File: config.mk
export PLATFORM = ihp-sg13g2
export DESIGN_NAME = ahb_lite_master
export DESIGN_NICKNAME = d
export VERILOG_FILES = /design/src/rtl/ahb_lite_master.sv
export SDC_FILE = /design/constraint.sdc
export NUM_CORES = 1
export LEC_CHECK = 0
export BUFFER_PORTS_ARGS = -buffer_cell sg13g2_buf_4
export CORE_MARGIN = 20
export CORE_UTILIZATION = 55
export CTS_BUF_LIST = sg13g2_buf_4 sg13g2_buf_8
export DETAILED_ROUTE_END_ITERATION = 7
export HOLD_SLACK_MARGIN = 0.03
export PLACE_DENSITY_LB_ADDON = 0.1
export SETUP_SLACK_MARGIN = 0.4
export SLEW_MARGIN = 20
export SYNTH_ARGS = -nofsm -noshare
export SYNTH_HDL_FRONTEND = slang
export SYNTH_SLANG_ARGS = --single-unit
File: constraint.sdc
create_clock -name HCLK -period 3.2 [get_ports HCLK]
set_input_delay 0.48 -clock HCLK [delete_from_list [all_inputs] [get_ports HCLK]]
set_output_delay 0.48 -clock HCLK [all_outputs]
set_load 0.005 [all_outputs]
File: src/rtl/ahb_lite_master.sv
// ahb_lite_master: command-to-AHB-Lite bridge issuing single NONSEQ transfers, one at a time.
//   HCLK, HRESETn              : clock, asynchronous active-low reset
//   cmd_valid/ready/write/addr/size/wdata : command handshake (accepted in IDLE only)
//   rsp_valid/rdata/err        : one-cycle response per accepted command
//   HADDR/HTRANS/HWRITE/HSIZE/HWDATA, HRDATA/HREADY/HRESP : AHB-Lite master bus
// Misaligned commands are answered with an error and never reach the bus. A data phase stuck
// with HREADY=0 for TIMEOUT cycles is abandoned and answered with an error.

package slave_package;
  typedef enum logic [2:0] {
    BYTE      = 3'd0,
    HALF_WORD = 3'd1,
    WORD      = 3'd2
  } HSIZE_E;
endpackage

module ahb_lite_master #(
  parameter int unsigned TIMEOUT = 64
) (
  input  logic                  HCLK,
  input  logic                  HRESETn,
  input  logic                  cmd_valid,
  output logic                  cmd_ready,
  input  logic                  cmd_write,
  input  logic [31:0]           cmd_addr,
  input  slave_package::HSIZE_E cmd_size,
  input  logic [31:0]           cmd_wdata,
  output logic                  rsp_valid,
  output logic [31:0]           rsp_rdata,
  output logic                  rsp_err,
  output logic [31:0]           HADDR,
  output logic [1:0]            HTRANS,
  output logic                  HWRITE,
  output slave_package::HSIZE_E HSIZE,
  output logic [31:0]           HWDATA,
  input  logic [31:0]           HRDATA,
  input  logic                  HREADY,
  input  logic                  HRESP
);

  localparam int unsigned CntW = $clog2(TIMEOUT + 1);
  localparam logic [CntW-1:0] TimeoutLast = CntW'(TIMEOUT - 1);

  typedef enum logic [1:0] {StIdle, StAddr, StData} state_e;

  state_e                state_q, state_d;
  logic                  write_q, write_d;
  logic [31:0]           addr_q, addr_d;
  slave_package::HSIZE_E size_q, size_d;
  logic [31:0]           hwdata_q, hwdata_d;
  logic [CntW-1:0]       wait_cnt_q, wait_cnt_d;
  logic                  rsp_valid_q, rsp_valid_d;
  logic                  rsp_err_q, rsp_err_d;
  logic [31:0]           rsp_rdata_q, rsp_rdata_d;

  logic        accept, misaligned, complete, timeout;
  logic [31:0] rd_lane;
  logic [31:0] wd_lane;

  assign accept     = cmd_valid & cmd_ready;
  assign misaligned = ((cmd_size == slave_package::HALF_WORD) && cmd_addr[0]) ||
                      ((cmd_size == slave_package::WORD) && (cmd_addr[1:0] != 2'b00));
  assign complete   = (state_q == StData) && HREADY;
  // Abort on the TIMEOUT-th consecutive wait cycle of the data phase.
  assign timeout    = (state_q == StData) && !HREADY && (wait_cnt_q == TimeoutLast);

  // State register
  always_ff @(posedge HCLK or negedge HRESETn) begin
    if (!HRESETn) begin
      state_q <= StIdle;
    end else begin
      state_q <= state_d;
    end
  end

  // Next-state logic
  always_comb begin
    state_d = state_q;
    unique case (state_q)
      StIdle: if (accept && !misaligned) state_d = StAddr;
      StAddr: if (HREADY) state_d = StData;
      StData: if (complete || timeout) state_d = StIdle;
      default: state_d = StIdle;
    endcase
  end

  // FSM outputs
  always_comb begin
    cmd_ready = (state_q == StIdle);
    HTRANS    = (state_q == StAddr) ? 2'b10 : 2'b00;
  end

  // Write data lane replication, computed at capture so HWDATA is a plain register.
  always_comb begin
    case (cmd_size)
      slave_package::BYTE:      wd_lane = {4{cmd_wdata[7:0]}};
      slave_package::HALF_WORD: wd_lane = {2{cmd_wdata[15:0]}};
      default:                  wd_lane = cmd_wdata;
    endcase
  end

  // Read data lane extraction using the captured address and size.
  always_comb begin
    case (size_q)
      slave_package::BYTE: begin
        case (addr_q[1:0])
          2'd0:    rd_lane = {24'h0, HRDATA[7:0]};
          2'd1:    rd_lane = {24'h0, HRDATA[15:8]};
          2'd2:    rd_lane = {24'h0, HRDATA[23:16]};
          default: rd_lane = {24'h0, HRDATA[31:24]};
        endcase
      end
      slave_package::HALF_WORD: rd_lane = addr_q[1] ? {16'h0, HRDATA[31:16]}
                                                    : {16'h0, HRDATA[15:0]};
      default:                  rd_lane = HRDATA;
    endcase
  end

  // Datapath next-state
  always_comb begin
    write_d     = write_q;
    addr_d      = addr_q;
    size_d      = size_q;
    hwdata_d    = hwdata_q;
    wait_cnt_d  = wait_cnt_q;
    rsp_valid_d = 1'b0;
    rsp_err_d   = 1'b0;
    rsp_rdata_d = 32'h0;

    // Only aligned commands touch the bus-visible registers, so HADDR etc. keep
    // their last transfer's values across a rejected command.
    if (accept && !misaligned) begin
      write_d  = cmd_write;
      addr_d   = cmd_addr;
      size_d   = cmd_size;
      hwdata_d = wd_lane;
    end

    if ((state_q == StAddr) && HREADY) begin
      wait_cnt_d = '0;
    end else if ((state_q == StData) && !HREADY) begin
      wait_cnt_d = wait_cnt_q + CntW'(1);
    end

    if (accept && misaligned) begin
      rsp_valid_d = 1'b1;
      rsp_err_d   = 1'b1;
    end else if (complete) begin
      rsp_valid_d = 1'b1;
      rsp_err_d   = HRESP;
      rsp_rdata_d = (!write_q && !HRESP) ? rd_lane : 32'h0;
    end else if (timeout) begin
      rsp_valid_d = 1'b1;
      rsp_err_d   = 1'b1;
    end
  end

  // Datapath registers
  always_ff @(posedge HCLK or negedge HRESETn) begin
    if (!HRESETn) begin
      write_q     <= 1'b0;
      addr_q      <= 32'h0;
      size_q      <= slave_package::BYTE;
      hwdata_q    <= 32'h0;
      wait_cnt_q  <= '0;
      rsp_valid_q <= 1'b0;
      rsp_err_q   <= 1'b0;
      rsp_rdata_q <= 32'h0;
    end else begin
      write_q     <= write_d;
      addr_q      <= addr_d;
      size_q      <= size_d;
      hwdata_q    <= hwdata_d;
      wait_cnt_q  <= wait_cnt_d;
      rsp_valid_q <= rsp_valid_d;
      rsp_err_q   <= rsp_err_d;
      rsp_rdata_q <= rsp_rdata_d;
    end
  end

  assign HADDR     = addr_q;
  assign HWRITE    = write_q;
  assign HSIZE     = size_q;
  assign HWDATA    = hwdata_q;
  assign rsp_valid = rsp_valid_q;
  assign rsp_err   = rsp_err_q;
  assign rsp_rdata = rsp_rdata_q;

endmodule

File: ihp-sg13g2_excerpts/config.mk
# From ihp-sg13g2/config.mk (excerpt)
# The design's config.mk overrides what is set with ?=.
export DONT_USE_CELLS += \
sg13g2_lgcp_1 \
sg13g2_sighold \
sg13g2_slgcp_1 \
sg13g2_dfrbp_2
export CORE_MARGIN ?= 17.5
export PLACE_DENSITY ?= 0.65
export MIN_ROUTING_LAYER    ?= Metal2
export MAX_ROUTING_LAYER    ?= Metal5
File: ihp-sg13g2_excerpts/tech.lef
# From ihp-sg13g2/lef/sg13g2_tech.lef (excerpt)
LAYER Metal1
  TYPE ROUTING ;
  DIRECTION HORIZONTAL ;
  PITCH 0.42 ;
  WIDTH 0.16 ;
END Metal1
LAYER Metal2
  TYPE ROUTING ;
  DIRECTION VERTICAL ;
  PITCH 0.48 ;
  WIDTH 0.20 ;
END Metal2
LAYER Metal3
  TYPE ROUTING ;
  DIRECTION HORIZONTAL ;
  PITCH 0.42 ;
  WIDTH 0.20 ;
END Metal3
LAYER Metal4
  TYPE ROUTING ;
  DIRECTION VERTICAL ;
  PITCH 0.48 ;
  WIDTH 0.20 ;
END Metal4
LAYER Metal5
  TYPE ROUTING ;
  DIRECTION HORIZONTAL ;
  PITCH 0.42 ;
  WIDTH 0.20 ;
END Metal5
# From ihp-sg13g2/lef/sg13g2_stdcell.lef (excerpt)
SITE CoreSite
  CLASS CORE ;
  SIZE 0.48 BY 3.78 ;
END CoreSite
File: ihp-sg13g2_excerpts/setRC.tcl
# From ihp-sg13g2/setRC.tcl (excerpt)
# kohm/um and pF/um, for estimates until the routed wires are extracted.
set_layer_rc -layer Metal2 -resistance 2.53519E-03 -capacitance 1.69121E-04
set_layer_rc -layer Metal3 -resistance 1.54329E-03 -capacitance 1.82832E-04
set_layer_rc -layer Metal4 -resistance 6.31424E-04 -capacitance 1.66454E-04
set_layer_rc -layer Metal5 -resistance 6.84051E-04 -capacitance 8.57431E-05
set_wire_rc -signal -resistance 2.07259E-03 -capacitance 1.73072E-04
set_wire_rc -clock -resistance 2.48603E-03 -capacitance 1.44812E-04
File: ihp-sg13g2_excerpts/cells.lib
/* Excerpt of the cell library that the flow read, with its values unchanged. It holds, for a
   selection of cell families, the type with the most total area after synthesis of run 1. Some
   cells of the worst setup path after layout of run 1 are included. Delay tables are given for some
   arcs of that path, cut to the rows and columns near its slews and loads. Everything else is left
   out. */
/* ihp-sg13g2/lib/sg13g2_stdcell_typ_1p20V_25C.lib */
library (sg13g2_stdcell_typ_1p20V_25C) {
  delay_model : table_lookup;
  capacitive_load_unit (1,pf);
  leakage_power_unit : "1pW";
  time_unit : "1ns";
  voltage_unit : "1V";
  nom_temperature : 25;
  nom_voltage : 1.2;
  operating_conditions (sg13g2_stdcell_typ_1p20V_25C) {
    process : 1;
    temperature : 25;
    voltage : 1.2;
  }
  lu_table_template (TIMING_DELAY_7x7ds1) {
    variable_1 : input_net_transition;
    variable_2 : total_output_net_capacitance;
  }
  cell (sg13g2_a21oi_1) {
    area : 9.072;
    cell_leakage_power : 114.477;
    pin (Y) {
      direction : "output";
      function : "!((A1*A2)+B1)";
    }
    pin (A1) {
      direction : "input";
      capacitance : 0.00301392;
    }
    pin (A2) {
      direction : "input";
      capacitance : 0.00304949;
    }
    pin (B1) {
      direction : "input";
      capacitance : 0.00287829;
    }
  }
  cell (sg13g2_buf_1) {
    area : 7.2576;
    pin (X) {
      direction : "output";
      function : "A";
      timing () {
        related_pin : "A";
        timing_sense : positive_unate;
        timing_type : combinational;
        cell_rise (TIMING_DELAY_7x7ds1) {
          index_1 ("0.174, 0.3294, 0.6408");
          index_2 ("0.039, 0.0648, 0.108");
          values ( \
            "0.214343, 0.286279, 0.406452", \
            "0.246186, 0.317797, 0.437829", \
            "0.292117, 0.363637, 0.483223" \
          );
        }
      }
    }
    pin (A) {
      direction : "input";
      capacitance : 0.00226339;
    }
  }
  cell (sg13g2_dfrbpq_1) {
    area : 48.9888;
    cell_leakage_power : 510.516;
    pin (Q) {
      direction : "output";
      function : "IQ";
      timing () {
        related_pin : "CLK";
        timing_sense : non_unate;
        timing_type : rising_edge;
        cell_fall (TIMING_DELAY_7x7ds1) {
          index_1 ("0.0186, 0.0966");
          index_2 ("0.039, 0.0648, 0.108");
          values ( \
            "0.243731, 0.300859, 0.396453", \
            "0.281603, 0.338701, 0.434144" \
          );
        }
      }
    }
    pin (CLK) {
      direction : "input";
      capacitance : 0.00276968;
    }
    pin (D) {
      direction : "input";
      capacitance : 0.00141962;
    }
    pin (RESET_B) {
      direction : "input";
      capacitance : 0.00508666;
    }
    ff (IQ,IQN) {
      clear : "RESET_B'";
      clocked_on : "CLK";
      next_state : "D";
    }
  }
  cell (sg13g2_mux2_1) {
    area : 18.144;
    cell_leakage_power : 246.339;
    pin (X) {
      direction : "output";
      function : "(!S*A0)+(S*A1)";
    }
    pin (A0) {
      direction : "input";
      capacitance : 0.00278055;
    }
    pin (A1) {
      direction : "input";
      capacitance : 0.00288461;
    }
    pin (S) {
      direction : "input";
      capacitance : 0.00505031;
    }
  }
  cell (sg13g2_nand2_1) {
    area : 7.2576;
    pin (Y) {
      direction : "output";
      function : "!(A*B)";
      timing () {
        related_pin : "B";
        timing_sense : negative_unate;
        timing_type : combinational;
        cell_fall (TIMING_DELAY_7x7ds1) {
          index_1 ("0.0186, 0.0966, 0.174");
          index_2 ("0.001, 0.0234");
          values ( \
            "0.0350609, 0.128175", \
            "0.0596944, 0.16506", \
            "0.0739712, 0.196359" \
          );
        }
      }
    }
    pin (A) {
      direction : "input";
      capacitance : 0.00288593;
    }
    pin (B) {
      direction : "input";
      capacitance : 0.00297812;
    }
  }
  cell (sg13g2_nor2_2) {
    area : 10.8864;
    pin (Y) {
      direction : "output";
      function : "!(A+B)";
      timing () {
        related_pin : "A";
        timing_sense : negative_unate;
        timing_type : combinational;
        cell_rise (TIMING_DELAY_7x7ds1) {
          index_1 ("0.0966, 0.174");
          index_2 ("0.001, 0.0234");
          values ( \
            "0.0627281, 0.136898", \
            "0.0745904, 0.16073" \
          );
        }
      }
    }
    pin (A) {
      direction : "input";
      capacitance : 0.00580332;
    }
    pin (B) {
      direction : "input";
      capacitance : 0.00560432;
    }
  }
}
# [Word-level counts from Yosys, hierarchy flattened]
# Index checks and enable logic that the tools add are counted.
[classes] n_addsub=1 n_mul=0 n_div=0 order_cmp=0 n_eq_ne=11 n_shift=0 mux=19 bitwise=1 reduce_logical=22
[ops] cell="$pmux W32 S2" n=2
[ops] cell="$mux W32" n=3
[ops] cell="$pmux W8 S3" n=1
[ops] cell="$mux W16" n=1
[ops] cell="$mux W7" n=2
[ops] cell="$logic_and A1 B1 Y1" n=9
[ops] cell="$mux W2" n=4
[ops] cell="$add A7 B1 Y7 const B" n=1
[ops] cell="$eq A7 B6 Y1 const B" n=1
[ops] cell="$eq A3 B1 Y1 const B" n=2
[ops] cell="$logic_not A3 Y1" n=2
[ops] cell="$pmux W2 S3" n=1
[ops] cell="$mux W1" n=5
[ops] cell="$eq A2 B1 Y1 const B" n=2
[ops] cell="$eq A2 B2 Y1 const B" n=2
[ops] cell="$logic_not A1 Y1" n=4
[ops] cell="$logic_not A2 Y1" n=2
[ops] cell="$ne A2 B1 Y1 const B" n=2
[ops] cell="$reduce_bool A2 Y1" n=2
[ops] cell="$eq A3 B2 Y1 const B" n=1
[ops] cell="$reduce_and A3 Y1" n=1
[ops] cell="$logic_or A1 B1 Y1" n=2
[ops] cell="$ne A2 B2 Y1 const B" n=1
[ops] cell="$and A1 B1 Y1" n=1
[totals] regBits=111 latchBits=0 ramBits=0 romBits=0 input_bits=105 out_inout_bits=105 word_cells=63 mem_count=0

# [Longest topological paths before layout]
# Gate-level depths: netlist of run 1.
[logic_depth] word_depth=7 depth_mapped=7 mapped_depth_nobuf=4

# [Worst setup path before layout of run 1]
# OpenSTA, ideal clock, no wires.
[synth_timing] path_kind="input -> register" start="input port cmd_addr[0]" end="register addr_q[1] (netlist: HADDR[1])" setup_time_ps=123 t_arrival_ps=1174 required_time_ps=3077 path_slack_ps=1903 stages=7 path_buffers=3 path_cell_list="nor2_2 -> nor3_1 -> a221oi_1 -> buf_2 -> buf_8 -> buf_8 -> mux2_1"
[synth_via] elab_chain_cells=5 word_cells_on_any_way=6 classes_between="reduce/logical: 6"
[synth_rtl] element="start: declaration" line="25" source="input logic [31:0] cmd_addr,"
[synth_rtl] element="$reduce_bool A2 Y1" line="62" source="((cmd_size == slave_package::WORD) && (cmd_addr[1:0] != 2'b00));"
[synth_rtl] element="$logic_and A1 B1 Y1" line="62"
[synth_rtl] element="$logic_or A1 B1 Y1 *" line="61" source="assign misaligned = ((cmd_size == slave_package::HALF_WORD) && cmd_addr[0]) ||"
[synth_rtl] element="$logic_not A1 Y1 *" line="132" source="if (accept && !misaligned) begin"
[synth_rtl] element="$logic_and A1 B1 Y1 *" line="132"
[synth_rtl] element="end signal: assignment" line="171" source="addr_q <= addr_d;"
[synth_rtl] element="end: declaration" line="48" source="logic [31:0] addr_q, addr_d;"
# Every way passes the cells marked *; elsewhere a longest branch is shown, timed or not.
# A chain may end at the register's enable or synchronous reset.

# [Worst setup path in the final report of run 1]
[layout_timing] start="register state_q[0]" end="register hwdata_q[3] (netlist: HWDATA[3])"
[layout_via] elab_chain_cells=3
[layout_rtl] element="start: declaration" line="46" source="state_e state_q, state_d;"
[layout_rtl] element="start signal: assignment" line="70" source="state_q <= StIdle;"
[layout_rtl] element="start signal: assignment" line="72" source="state_q <= state_d;"
[layout_rtl] element="$logic_not A2 Y1" line="89" source="cmd_ready = (state_q == StIdle);"
[layout_rtl] element="$and A1 B1 Y1" line="60" source="assign accept = cmd_valid & cmd_ready;"
[layout_rtl] element="$logic_and A1 B1 Y1" line="132"
[layout_rtl] element="end signal: assignment" line="173" source="hwdata_q <= hwdata_d;"
[layout_rtl] element="end: declaration" line="50" source="logic [31:0] hwdata_q, hwdata_d;"
# Every way passes these cells.

# [The excerpt's cells in the synthesized netlist of run 1]
[synth_cell_usage] cell_type="dfrbpq_1" n=111 area_um2=5437.8
[synth_cell_usage] cell_type="mux2_1" n=95 area_um2=1723.7
[synth_cell_usage] cell_type="a21oi_1" n=27 area_um2=244.9
[synth_cell_usage] cell_type="nand2_1" n=13 area_um2=94.3
[synth_cell_usage] cell_type="buf_1" n=12 area_um2=87.1
[synth_cell_usage] cell_type="nor2_2" n=4 area_um2=43.5
[synth_cell_usage] cell_type="types not in the excerpt (21)" n=120 area_um2=1178.7
[synth_cell_usage] cell_type="total" n=382 area_um2=8810.1

# [Cell delays on the worst setup path of the routed design of run 1]
# Loads are pin plus wire capacitance. Wire resistance can move a delay away from a plain table lookup.
[layout_path_start] path_kind="register -> register" launch_clock_arrival_ns=0.3320
[layout_arcs] cell_type="dfrbpq_1" arc="CLK->Q" edges="rise->fall" wire_delay_in_ns=0.0000 input_transition_ns=0.0366 fanout=8 output_load_pF=0.0398 cell_delay_ns=0.2540 t_out_ns=0.5860
[layout_arcs] cell_type="nor2_2" arc="A->Y" edges="fall->rise" wire_delay_in_ns=0.0006 input_transition_ns=0.1270 fanout=2 output_load_pF=0.0118 cell_delay_ns=0.1055 t_out_ns=0.6921
[layout_arcs] cell_type="nand2_1" arc="B->Y" edges="rise->fall" wire_delay_in_ns=0.0001 input_transition_ns=0.0774 fanout=1 output_load_pF=0.0072 cell_delay_ns=0.0821 t_out_ns=0.7743
[layout_arcs] cell_type="a221oi_1" arc="C1->Y" edges="fall->rise" wire_delay_in_ns=0.0001 input_transition_ns=0.0565 fanout=7 output_load_pF=0.0415 cell_delay_ns=0.3758 t_out_ns=1.1502
[layout_arcs] cell_type="buf_1" arc="A->X" edges="rise->rise" wire_delay_in_ns=0.0002 input_transition_ns=0.5638 fanout=8 output_load_pF=0.0451 cell_delay_ns=0.2972 t_out_ns=1.4476
[layout_arcs] cell_type="buf_1" arc="A->X" edges="rise->rise" wire_delay_in_ns=0.0011 input_transition_ns=0.1905 fanout=8 output_load_pF=0.0553 cell_delay_ns=0.2627 t_out_ns=1.7114
[layout_arcs] cell_type="mux2_1" arc="S->X" edges="rise->fall" wire_delay_in_ns=0.0002 input_transition_ns=0.2296 fanout=1 output_load_pF=0.0035 cell_delay_ns=0.2115 t_out_ns=1.9231
[layout_path_end] t_arrival_ns=1.9231 required_time_ns=3.4160 path_slack_ns=1.4928

==> results.ini, run 1 <==
[status]
status = finished, violations left
violations = fanout limit

[sta]
clock_skew_ns = 0.00376
period_share_pct = 53.3
drv_fanout = 1
final_max_slew_viol_count = 0
rsz0062_at_grt = false
slew_headroom_pct = 77.5
tns_ns = 0
worst_slew_pin_slew_ns = 0.564
setup_viol = 0
timing.final.hold_violations = 0
worst_slack_ns = 1.49
fmaxAchievable_mhz = 586
fin_crit_ns = 1.71
hold_ws_ns = 0.295

[synthesis]
yosysUniqueCellTypes = 27
syn_nets = 487
yosysSeqAreaShare_pct = 61.7
synthesis.area_sq_um = 8810
yosys_warnings = 1
synth_cells = 382
avgSynthCellArea_sq_um = 23.1
ys_seq_elements = 111

[power_and_ir_drop]
switchingPower_uw = 981
pwr-share-clk_pct = 14.5
p_int_uw = 3770
powerDensity_nw_per_um2 = 387
leakagePower_uw = 0.307
ir_worst_vdd_mv = 7.22
p_comb_share_pct = 28.2
p_seq_share_pct = 57.3
p_sw_share_pct = 20.6

[routing]
drc = 0
drtPass1Iterations = 4
avgRoutedWirePerCell_um = 32.8
ant_nets = 0
drtIter0Drc = 168
via_per_inst = 5.93
wl_um = 20600
vias = 3726

[cts]
numCtsBuffers = 17
h-tree-depth = 4
path_clk_slew_ns = 0.04
clk_root_buffer_cell = buf_4
cts_setup_buffers = 0
cts_tree = built
clock_sinks = 111
clk_latency_ns = 0.34
hold_buffers = 0
cts-resized-gates = 0
clockBufferDepth = 2

[floorplanning]
dieArea_sq_um = 27700
io_pins = 210
die_y_um = 167
chipWidth_um = 167
start_util_pct = 57.7
rows = 32
taps = 0
core_area_sq_um = 15300

[global_routing]
grt_use_total_pct = 10.1
grt_max_degree = 17
grt_overflow = 0
grt_pass1_vias = 3972
antenna_found_initial = 0
grt_pass1_wl_um = 30900

[critical_path]
cpPeakStageDelay_ns = 0.38
cp-startpoint = state_q[0]
critPathKind = reg2reg
cp.arrival_ns = 1.92
startpoint_type = flip-flop
timing.rr.start = state_q[0]
cp_common_cell = buf_1
path_max_fanout = 8
cp_slowest_cell = a221oi_1
cp.required_ns = 3.42
end_kind = flip-flop
cp_cell_sequence = nor2_2 -> nand2_1 -> a221oi_1 -> buf_1 -> buf_1 -> mux2_1

[place]
gp_congestion = 0.625
portBuffers = 208
place_ws_ns = 1.18
dp_hpwl_um = 17000

[final_layout]
area_growth_pct = 39.4
n_antenna_cell = 0
drive_above_1_share_pct = 36.8
nets = 734

[worst_hold_path]
hold_class = in2reg
min-delay-start = HRDATA[25]

[job]
drv_cap = 0

synthesized netlist by cell type, drive strengths merged:
library cell | n | area, sq um
nand2 | 13 | 94.3
and3 | 1 | 12.7
nor2b | 12 | 109
nand3 | 3 | 27.2
o21ai | 4 | 36.3
mux2 | 95 | 1720
dfrbpq | 111 | 5440
or2 | 2 | 18.1
inv | 6 | 32.7
nor4 | 3 | 32.7
a22oi | 17 | 184
a221oi | 1 | 14.5
nor3 | 6 | 68.9
buf | 22 | 254
nor2 | 28 | 218
nand3b | 2 | 25.4
or3 | 1 | 12.7
a21oi | 27 | 245
nand2b | 6 | 54.4
xnor2 | 2 | 29.0
tielo | 1 | 7.26
and2 | 19 | 172
cell type report:
type	instances	area [sq um]
clock buffer	17	392
clock inverter	1	5.44
fill	544	2990
inverter	6	32.7
multi-input combinational	242	3080
sequential	111	5440
tie	1	7.26
timing repair buffer	250	3320
per-stage QoR:
stage	util, %	total power [uW]	area [sq um]	std cells
finish	80.4	4760	12300	628
global route	80.4	4950	12300	628
CTS	80.4	4790	12300	628
detailed placement	77.8	4100	11900	610
global placement	77.8	4060	11900	610
floorplan	-	3290	8810	382
layer usage:
layer | vias up | wire [um] | track usage, %
Metal5 | - | 5 | 0
Metal4 | 2 | 454 | 0.210
Metal3 | 86 | 9600 | 16.3
Metal2 | 1718 | 10600 | 24.7
Metal1 | 1920 | - | -
cells in the final DEF (no fill, tap or decap), drive strengths merged:
master	instances
nand2	13
nand3b	2
and2	19
dfrbpq	111
tielo	1
nor3	6
buf	267
o21ai	4
mux2	95
nor4	3
or2	2
nand2b	6
or3	1
nand3	3
a221oi	1
a21oi	27
nor2	28
a22oi	17
inv	7
nor2b	12
xnor2	2
and3	1
state kept, by name, summed over array words and instances (netlist names):
| signal | cells |
|---|---|
| HADDR | 32 |
| HWDATA | 32 |
| rsp_rdata | 32 |
| wait_cnt_q | 7 |
| HSIZE | 3 |
| state_q | 2 |
| HWRITE | 1 |
| rsp_err | 1 |
| rsp_valid | 1 |
worst max-delay path, delay by kind of cell (launching register included):
family,cells,cell delay [ns]
buffers and inverters,2,0.56
muxes,1,0.21
DFF,1,0.25
AOI/OAI and AO/OA,1,0.38
and+or+nand+nor,2,0.19
worst paths after layout:
| check | to | depth (start not counted) | slack [ns] |
|---|---|---|---|
| max | HWDATA[3] | 6 | 1.49 |
| min | rsp_rdata[25] | 2 | 0.30 |
| max reg2reg | HWDATA[3] | 6 | 1.49 |
| min reg2reg | HWDATA[21] | 1 | 0.32 |
| max in group asynchronous | HADDR[15] | 5 | 1.97 |
| min in group asynchronous | state_q[1] | 1 | 0.34 |
cell families (layout without fill, tap and decap cells):
family                    Yosys count  count (layout)  share of synthesized area [%]
DFF                               111             111                           61.7
other                               1               1                         0.0824
AOI/OAI and AO/OA                  49              49                           5.45
buffers and inverters              28             274                           3.25
and+or+nand+nor                    96              96                           9.60
muxes                              95              95                           19.6
xor gates and xnor gates            2               2                          0.330
power by group through the flow:
stage | Sequential [uW] | Combinational, uW | Clock [uW]
floorplan | 2680 | 610 | 0
global placement | 2740 | 1320 | 0
detailed placement | 2740 | 1350 | 0
CTS | 2730 | 1360 | 699
global route | 2760 | 1450 | 744
finish | 2730 | 1340 | 688
Power figures use the tool's default switching activity.
==> run 2: changes to the inputs <==
--- a/config.mk
+++ b/config.mk
@@ -5,9 +5,10 @@
 export SDC_FILE = /design/constraint.sdc
 export NUM_CORES = 1
 export LEC_CHECK = 0
+export ABC_AREA = 1
 export BUFFER_PORTS_ARGS = -buffer_cell sg13g2_buf_4
 export CORE_MARGIN = 20
-export CORE_UTILIZATION = 55
+export CORE_UTILIZATION = 52
 export CTS_BUF_LIST = sg13g2_buf_4 sg13g2_buf_8
 export DETAILED_ROUTE_END_ITERATION = 7
 export HOLD_SLACK_MARGIN = 0.03
==> constraint.sdc (replaced) <==
create_clock -name HCLK -period 1.8 [get_ports HCLK]
set_input_delay 0.27 -clock HCLK [delete_from_list [all_inputs] [get_ports HCLK]]
set_output_delay 0.27 -clock HCLK [all_outputs]
set_load 0.005 [all_outputs]
==> run 2 against run 1 <==
  * The run still ends with fanout limit unresolved
  * Routed wire length up 8.7%
  * Worst setup slack worse by 0.97 ns
  * Non-clock buffer count up 19
  * Core utilization down 8.4 points
  * Critical path type unchanged
  * Critical endpoint is now rsp_rdata[2]
  * Largest cell class unchanged
  * Largest power group unchanged
==> results.ini, run 2 <==
[status]
status = finished, violations left
violations = fanout limit

[synthesis]
avgSynthCellArea_sq_um = 16.3  ; -29%
synth-xor-area-share_pct = 0  ; -0.33 points
yosysSeqAreaShare_pct = 56.1  ; -5.7 points
synthesis.area_sq_um = 9700  ; +10%
synthMuxAreaShare_pct = 0  ; -20 points
synth_comb_area_leader = simple AND/OR/NAND/NOR gates
yosysTopAreaCell = dfrbpq_1
synthTopCellsByCount = nand2_1 (214), dfrbpq_1 (111), nand2_2 (53)
synth-compound-area-share_pct = 4.30  ; -1.1 points
ys_top_cells_by_area = dfrbpq_1 (56%), nand2_1 (16%), nand2_2 (5.9%)
syn_nets = 699  ; +44%
ys_seq_elements = 111  ; unchanged
yosys_warnings = 1  ; unchanged
yosysUniqueCellTypes = 28  ; +3.7%
synth.top_cell.area_share_pct = 56.1  ; -5.7 points
synth_flop_cell = dfrbpq_1
synth-simple-area-share_pct = 31.2  ; +22 points
synth.most_common_cell = nand2_1
synth_cells = 594  ; +55%

[cts]
clk_root_buffer_cell = buf_4
path_clk_slew_ns = 0.04  ; about the same
clockBufferDepth = 2  ; unchanged
cts_setup_buffers = 0  ; unchanged
cts_tree = built
h-tree-depth = 4  ; unchanged
cts-resized-gates = 0  ; unchanged
numCtsBuffers = 17  ; unchanged
clk_latency_ns = 0.34  ; about the same
clock_sinks = 111  ; unchanged
hold_buffers = 0  ; unchanged

[routing]
ant_nets = 0  ; unchanged
drtPass1Iterations = 4  ; unchanged
avgRoutedWirePerCell_um = 26.3  ; -20%
vias = 4514  ; +21%
via_per_inst = 5.30  ; -11%
wl_um = 22400  ; +8.7%
drtIter0Drc = 231  ; +38%
drc = 0  ; unchanged

[final_layout]
area_growth_pct = 33.8
drive_above_1_share_pct = 34.1  ; -2.7 points
layout_common_cells = nand2_1 (214), buf_4 (209), dfrbpq_1 (111)
n_antenna_cell = 0  ; unchanged
nets = 957  ; +30%
final_common_cell = nand2_1
finalInstanceArea_sq_um = 13000  ; +5.7%
fin_cells = 851  ; +36%
final_util_pct = 72.0  ; -8.4 points
fillers = 841  ; +55%

[sta]
fin_crit_ns = 1.28  ; -0.427 ns
setup_viol = 0  ; unchanged
final_max_slew_viol_count = 0  ; unchanged
tns_ns = 0  ; unchanged
slew_headroom_pct = 89.7  ; +12 points
clock_skew_ns = 0.00580  ; +0.00203 ns
worst_slew_pin_slew_ns = 0.258  ; -0.306 ns
timing.final.hold_violations = 0  ; unchanged
fmaxAchievable_mhz = 781  ; +33%
rsz0062_at_grt = false
drv_fanout = 1  ; unchanged
period_share_pct = 71.1  ; +18 points

[critical_path]
crit_family = simple AND/OR/NAND/NOR gates
cpPeakStageDelay_ns = 0.30  ; -0.08 ns
cp.required_ns = 2.01  ; -1.41 ns
startpoint_type = flip-flop
end_kind = flip-flop
cp_slowest_cell = nand3_1
path_max_fanout = 8  ; unchanged
cp_cell_sequence = nor2_1 -> nand3_1 -> inv_2 -> nand2_1 -> nor2b_1 -> a21oi_1
cp.buffers_inverters = 1  ; -1
cp.arrival_ns = 1.49  ; -0.43 ns
critPathKind = reg2reg

[floorplanning]
dieArea_sq_um = 31200  ; +12%
start_util_pct = 53.8  ; -3.9 points
die_y_um = 177  ; +6.0%
core_area_sq_um = 18000  ; +18%
chipWidth_um = 177  ; +6.0%
io_pins = 210  ; unchanged
taps = 0  ; unchanged
rows = 35  ; +9.4%

[place]
portBuffers = 208  ; unchanged
dpl.cell_count = 833  ; +37%
placed_area_sq_um = 12600  ; +5.9%
dp_hpwl_um = 19000  ; +12%
gp_congestion = 0.594  ; -5.0%

[global_routing]
grt_overflow = 0  ; unchanged
grt_pass1_wl_um = 33900  ; +9.7%
grt_use_total_pct = 9.78  ; -0.29 points
grt_max_degree = 17  ; unchanged
antenna_found_initial = 0  ; unchanged
grt_pass1_vias = 4744  ; +19%

[power_and_ir_drop]
ir_worst_vdd_mv = 9.30  ; +29%
leakagePower_uw = 0.422  ; +37%
powerDensity_nw_per_um2 = 648  ; +67%

[worst_hold_path]
hold_class = in2reg

[job]
drv_cap = 0  ; unchanged

==> run 2: changes by cell type after synthesis, moves of 14 or more <==
cell / previous run / this run
a22oi_1: 17 / 0
and2_1: 19 / 1
inv_1: 6 / 37
mux2_1: 95 / 0
nand2_1: 13 / 214
nand2_2: 0 / 53
nand3_1: 3 / 17
nor3_1: 4 / 21
==> run 2: metal layers <==
metal	routed length (um)	GRT usage (%)
Metal3	10400	15.8
Metal2	11600	24.4
Metal4	436	0
Metal5	0	0
==> run 2: area by class of cell <==
| class | count | area [sq um] | area share, % |
|---|---|---|---|
| flip-flops and latches | 111 | 5440 | 41.9 |
| clock buffers | 17 | 392 | 3.02 |
| multi-input cells | 414 | 3450 | 26.6 |
| repair buffers | 269 | 3490 | 26.8 |
| clock inverters | 1 | 5.44 | 0.0419 |
| inverters | 38 | 209 | 1.61 |
| tie cells | 1 | 7.26 | 0.0559 |
==> run 2: per-stage QoR <==
stage	setup slack, ns	hold WS [ns]	total power, uW
2_1_floorplan	0.662	0.265	5980
3_3_place_gp	0.496	0.277	7180
3_5_place_dp	0.447	0.282	7260
4_1_cts	0.513	0.0726	8500
5_1_grt	0.404	0.0552	8860
6_report	0.520	0.0839	8420
==> run 2: logic make-up (layout without fill, tap and decap cells) <==
kind of cell | count (synthesis) | in the layout
DFF | 111 | 111
and+or+nand+nor | 369 | 369
AOI/OAI and AO/OA | 45 | 45
buffers and inverters | 68 | 325
other | 1 | 1
==> run 2: final timing paths <==
path,startpoint,end,slack [ns],cells after the start
max,HSIZE[1],rsp_rdata[2],0.52,6
min,cmd_addr[3],HADDR[3],0.08,3
max reg2reg,HSIZE[1],rsp_rdata[2],0.52,6
min reg2reg,wait_cnt_q[1],wait_cnt_q[1],0.29,2
max in group asynchronous,HRESETn,HADDR[5],1.09,3
min in group asynchronous,HRESETn,HWDATA[26],0.28,2
==> run 2: power by group <==
group | internal (uW) | switching, uW
clock | 673 | 559
sequential | 4410 | 321
combinational | 1300 | 1150
total | 6390 | 2030
==> run 2: tightest hold or removal path: stages <==
cell	delay, ns
buf_4	0.06
nand2_2	0.03
nand2_2	0.03
==> run 3: changes to the inputs <==
==> constraint.sdc (replaced) <==
create_clock -name HCLK -period 1.2 [get_ports HCLK]
set_input_delay 0.18 -clock HCLK [delete_from_list [all_inputs] [get_ports HCLK]]
set_output_delay 0.18 -clock HCLK [all_outputs]
set_load 0.005 [all_outputs]
==> run 3 against run 2 <==
  * The run still ends with fanout limit unresolved
  * Die area unchanged
  * Via count up 63%
  * Global-route usage up 4.5 points
  * First-iteration DRC count rose to 4.3 times the previous value
  * Power up 110%
  * Highest routed layer is now Metal5
  * Routed wire length up 110%
  * Count of clock-buffer cells in the layout unchanged
==> results.ini, run 3 (synthesis results as in run 2) <==
[status]
status = finished, violations left
violations = fanout limit

[cts]
h-tree-depth = 4  ; unchanged
clk_root_buffer_cell = buf_4
path_clk_slew_ns = 0.04  ; about the same
clock_sinks = 111  ; unchanged
clk_latency_ns = 0.35  ; about the same
numCtsBuffers = 17  ; unchanged
clockBufferDepth = 2  ; unchanged
cts_tree = built

[critical_path]
r2r_slack_ns = 0.01  ; -0.51 ns
cp_cell_sequence = nor2_2 -> and2_2 -> nand3_1 -> buf_8 -> buf_1 -> buf_8 -> nand2_1 -> nand2_1
startpoint_type = flip-flop
cp.required_ns = 1.41  ; -0.60 ns
critPathKind = reg2reg
cp_slowest_cell = dfrbpq_2
cp-startpoint = state_q[0]
r2r-end = HWDATA[5]
cpPeakStageDelay_ns = 0.20  ; -0.10 ns
end_kind = flip-flop
cp.arrival_ns = 1.40  ; -0.09 ns
timing.rr.start = state_q[0]
path_max_fanout = 7  ; -1
reg2regPathDepth = 8  ; +2

[global_routing]
grt_pass1_vias = 6102  ; +29%
grt_use_total_pct = 14.3  ; +4.5 points
grt_overflow = 0  ; unchanged
grt_pass1_wl_um = 48700  ; +43%
grt_max_degree = 17  ; unchanged
antenna_found_initial = 0  ; unchanged

[worst_hold_path]
hold_class = in2async

[power_and_ir_drop]
pwr-share-clk_pct = 12.1  ; -2.5 points
p_comb_share_pct = 45.0  ; +16 points
p_int_uw = 12400  ; +94%
ir_worst_vdd_mv = 34.1  ; +270%
leakagePower_uw = 0.322  ; -24%
p_sw_share_pct = 30.6  ; +6.5 points
powerDensity_nw_per_um2 = 1010  ; +56%
p_seq_share_pct = 42.9  ; -13 points
p_total_uw = 17800  ; +110%
switchingPower_uw = 5460  ; +170%

[sta]
worst_slew_pin_slew_ns = 0.322  ; +0.0642 ns
setup_viol = 0  ; unchanged
drv_fanout = 1  ; unchanged
final_max_slew_viol_count = 0  ; unchanged
clock_skew_ns = 0.00603  ; +0.000234 ns
period_share_pct = 99.0  ; +28 points
tns_ns = 0  ; unchanged
slew_headroom_pct = 87.2  ; -2.6 points
fmaxAchievable_mhz = 842  ; +7.8%
rsz0062_at_grt = true
fin_crit_ns = 1.19  ; -0.0924 ns
timing.final.hold_violations = 0  ; unchanged

[routing]
drtPass1Iterations = 5  ; +1
wl_um = 46200  ; +110%
drc = 0  ; unchanged
avgRoutedWirePerCell_um = 43.0  ; +63%
via_per_inst = 6.85  ; +29%
vias = 7368  ; +63%
drtIter0Drc = 983  ; +330%
ant_nets = 0  ; unchanged

[final_layout]
final_common_cell = buf_1
final_util_pct = 97.4  ; +25 points
area_growth_pct = 81.1
drive_above_1_share_pct = 51.3  ; +17 points
nets = 1168  ; +22%
layout_common_cells = buf_1 (148), nand2_1 (143), buf_8 (141)
n_antenna_cell = 0  ; unchanged
finalInstanceArea_sq_um = 17600  ; +35%

[floorplanning]
die_y_um = 177  ; unchanged
core_area_sq_um = 18000  ; unchanged
start_util_pct = 53.8  ; unchanged
chipWidth_um = 177  ; unchanged
rows = 35  ; unchanged
dieArea_sq_um = 31200  ; unchanged
taps = 0  ; unchanged
io_pins = 210  ; unchanged

[place]
portBuffers = 208  ; unchanged
dp_hpwl_um = 19000  ; +0.14%
gp_congestion = 0.595  ; about the same
placed_area_sq_um = 12800  ; +1.9%

[job]
drv_cap = 0  ; unchanged

[run 3: what timing repair did]
item,in CTS,in global routing
pin swaps,16,34
hold buffers,69,1
resized for setup,210,154
endpoints found under the setup margin,194,215
setup buffers,83,54
endpoints found under the hold margin,72,1
[run 3: critical path: cells and delay by family (launching register included)]
kind | cells | cell delay (ns)
buf+inv | 3 | 0.35
flops | 1 | 0.20
simple gates | 5 | 0.52
[run 3: cell type report]
cell class              instances  area (sq um)
repair buffers                480          7340
flip-flops and latches        111          5620
multi-input cells             414          3900
fillers                       184           464
clock buffers                  17           392
inverters                      38           229
clock inverters                14          76.2
tie cells                       1          7.26
[run 3: metal layers]
| layer | vias to the layer above | routed length, um | track usage, % |
|---|---|---|---|
| Metal3 | 879 | 16600 | 18.9 |
| Metal5 | - | 68 | 0 |
| Metal2 | 3601 | 21300 | 39.8 |
| Metal4 | 10 | 8240 | 1.19 |
| Metal1 | 2878 | - | - |
[run 3: power groups by stage]
stage	clock [uW]	sequential, uW	combinational, uW
after global routing	2240	7690	8360
after detailed placement	0	7190	3950
after floorplan	0	7060	2020
after CTS	1980	7440	5960
final	2160	7650	8020
after global placement	0	7160	3840
[run 3: through the flow]
| stage | hold WS [ns] | std cells | setup WS (ns) |
|---|---|---|---|
| after floorplan | 0.261 | 594 | 0.152 |
| after global placement | 0.277 | 837 | 0.117 |
| after detailed placement | 0.288 | 837 | 0.0717 |
| after CTS | 0.0303 | 1020 | 0.197 |
| after global routing | 0.0374 | 1075 | -0.0154 |
| final | 0.0700 | 1075 | 0.0120 |
[run 3: how the worst max path moves through the flow]
| stage | end | cells after the start |
|---|---|---|
| 2_1_floorplan | HSIZE[0] | 11 |
| 3_3_place_gp | HWDATA[21] | 9 |
| 3_5_place_dp | HWDATA[16] | 9 |
| 4_1_cts | HWDATA[20] | 8 |
| 5_1_grt | HWDATA[12] | 7 |
| 6_report | HWDATA[5] | 8 |
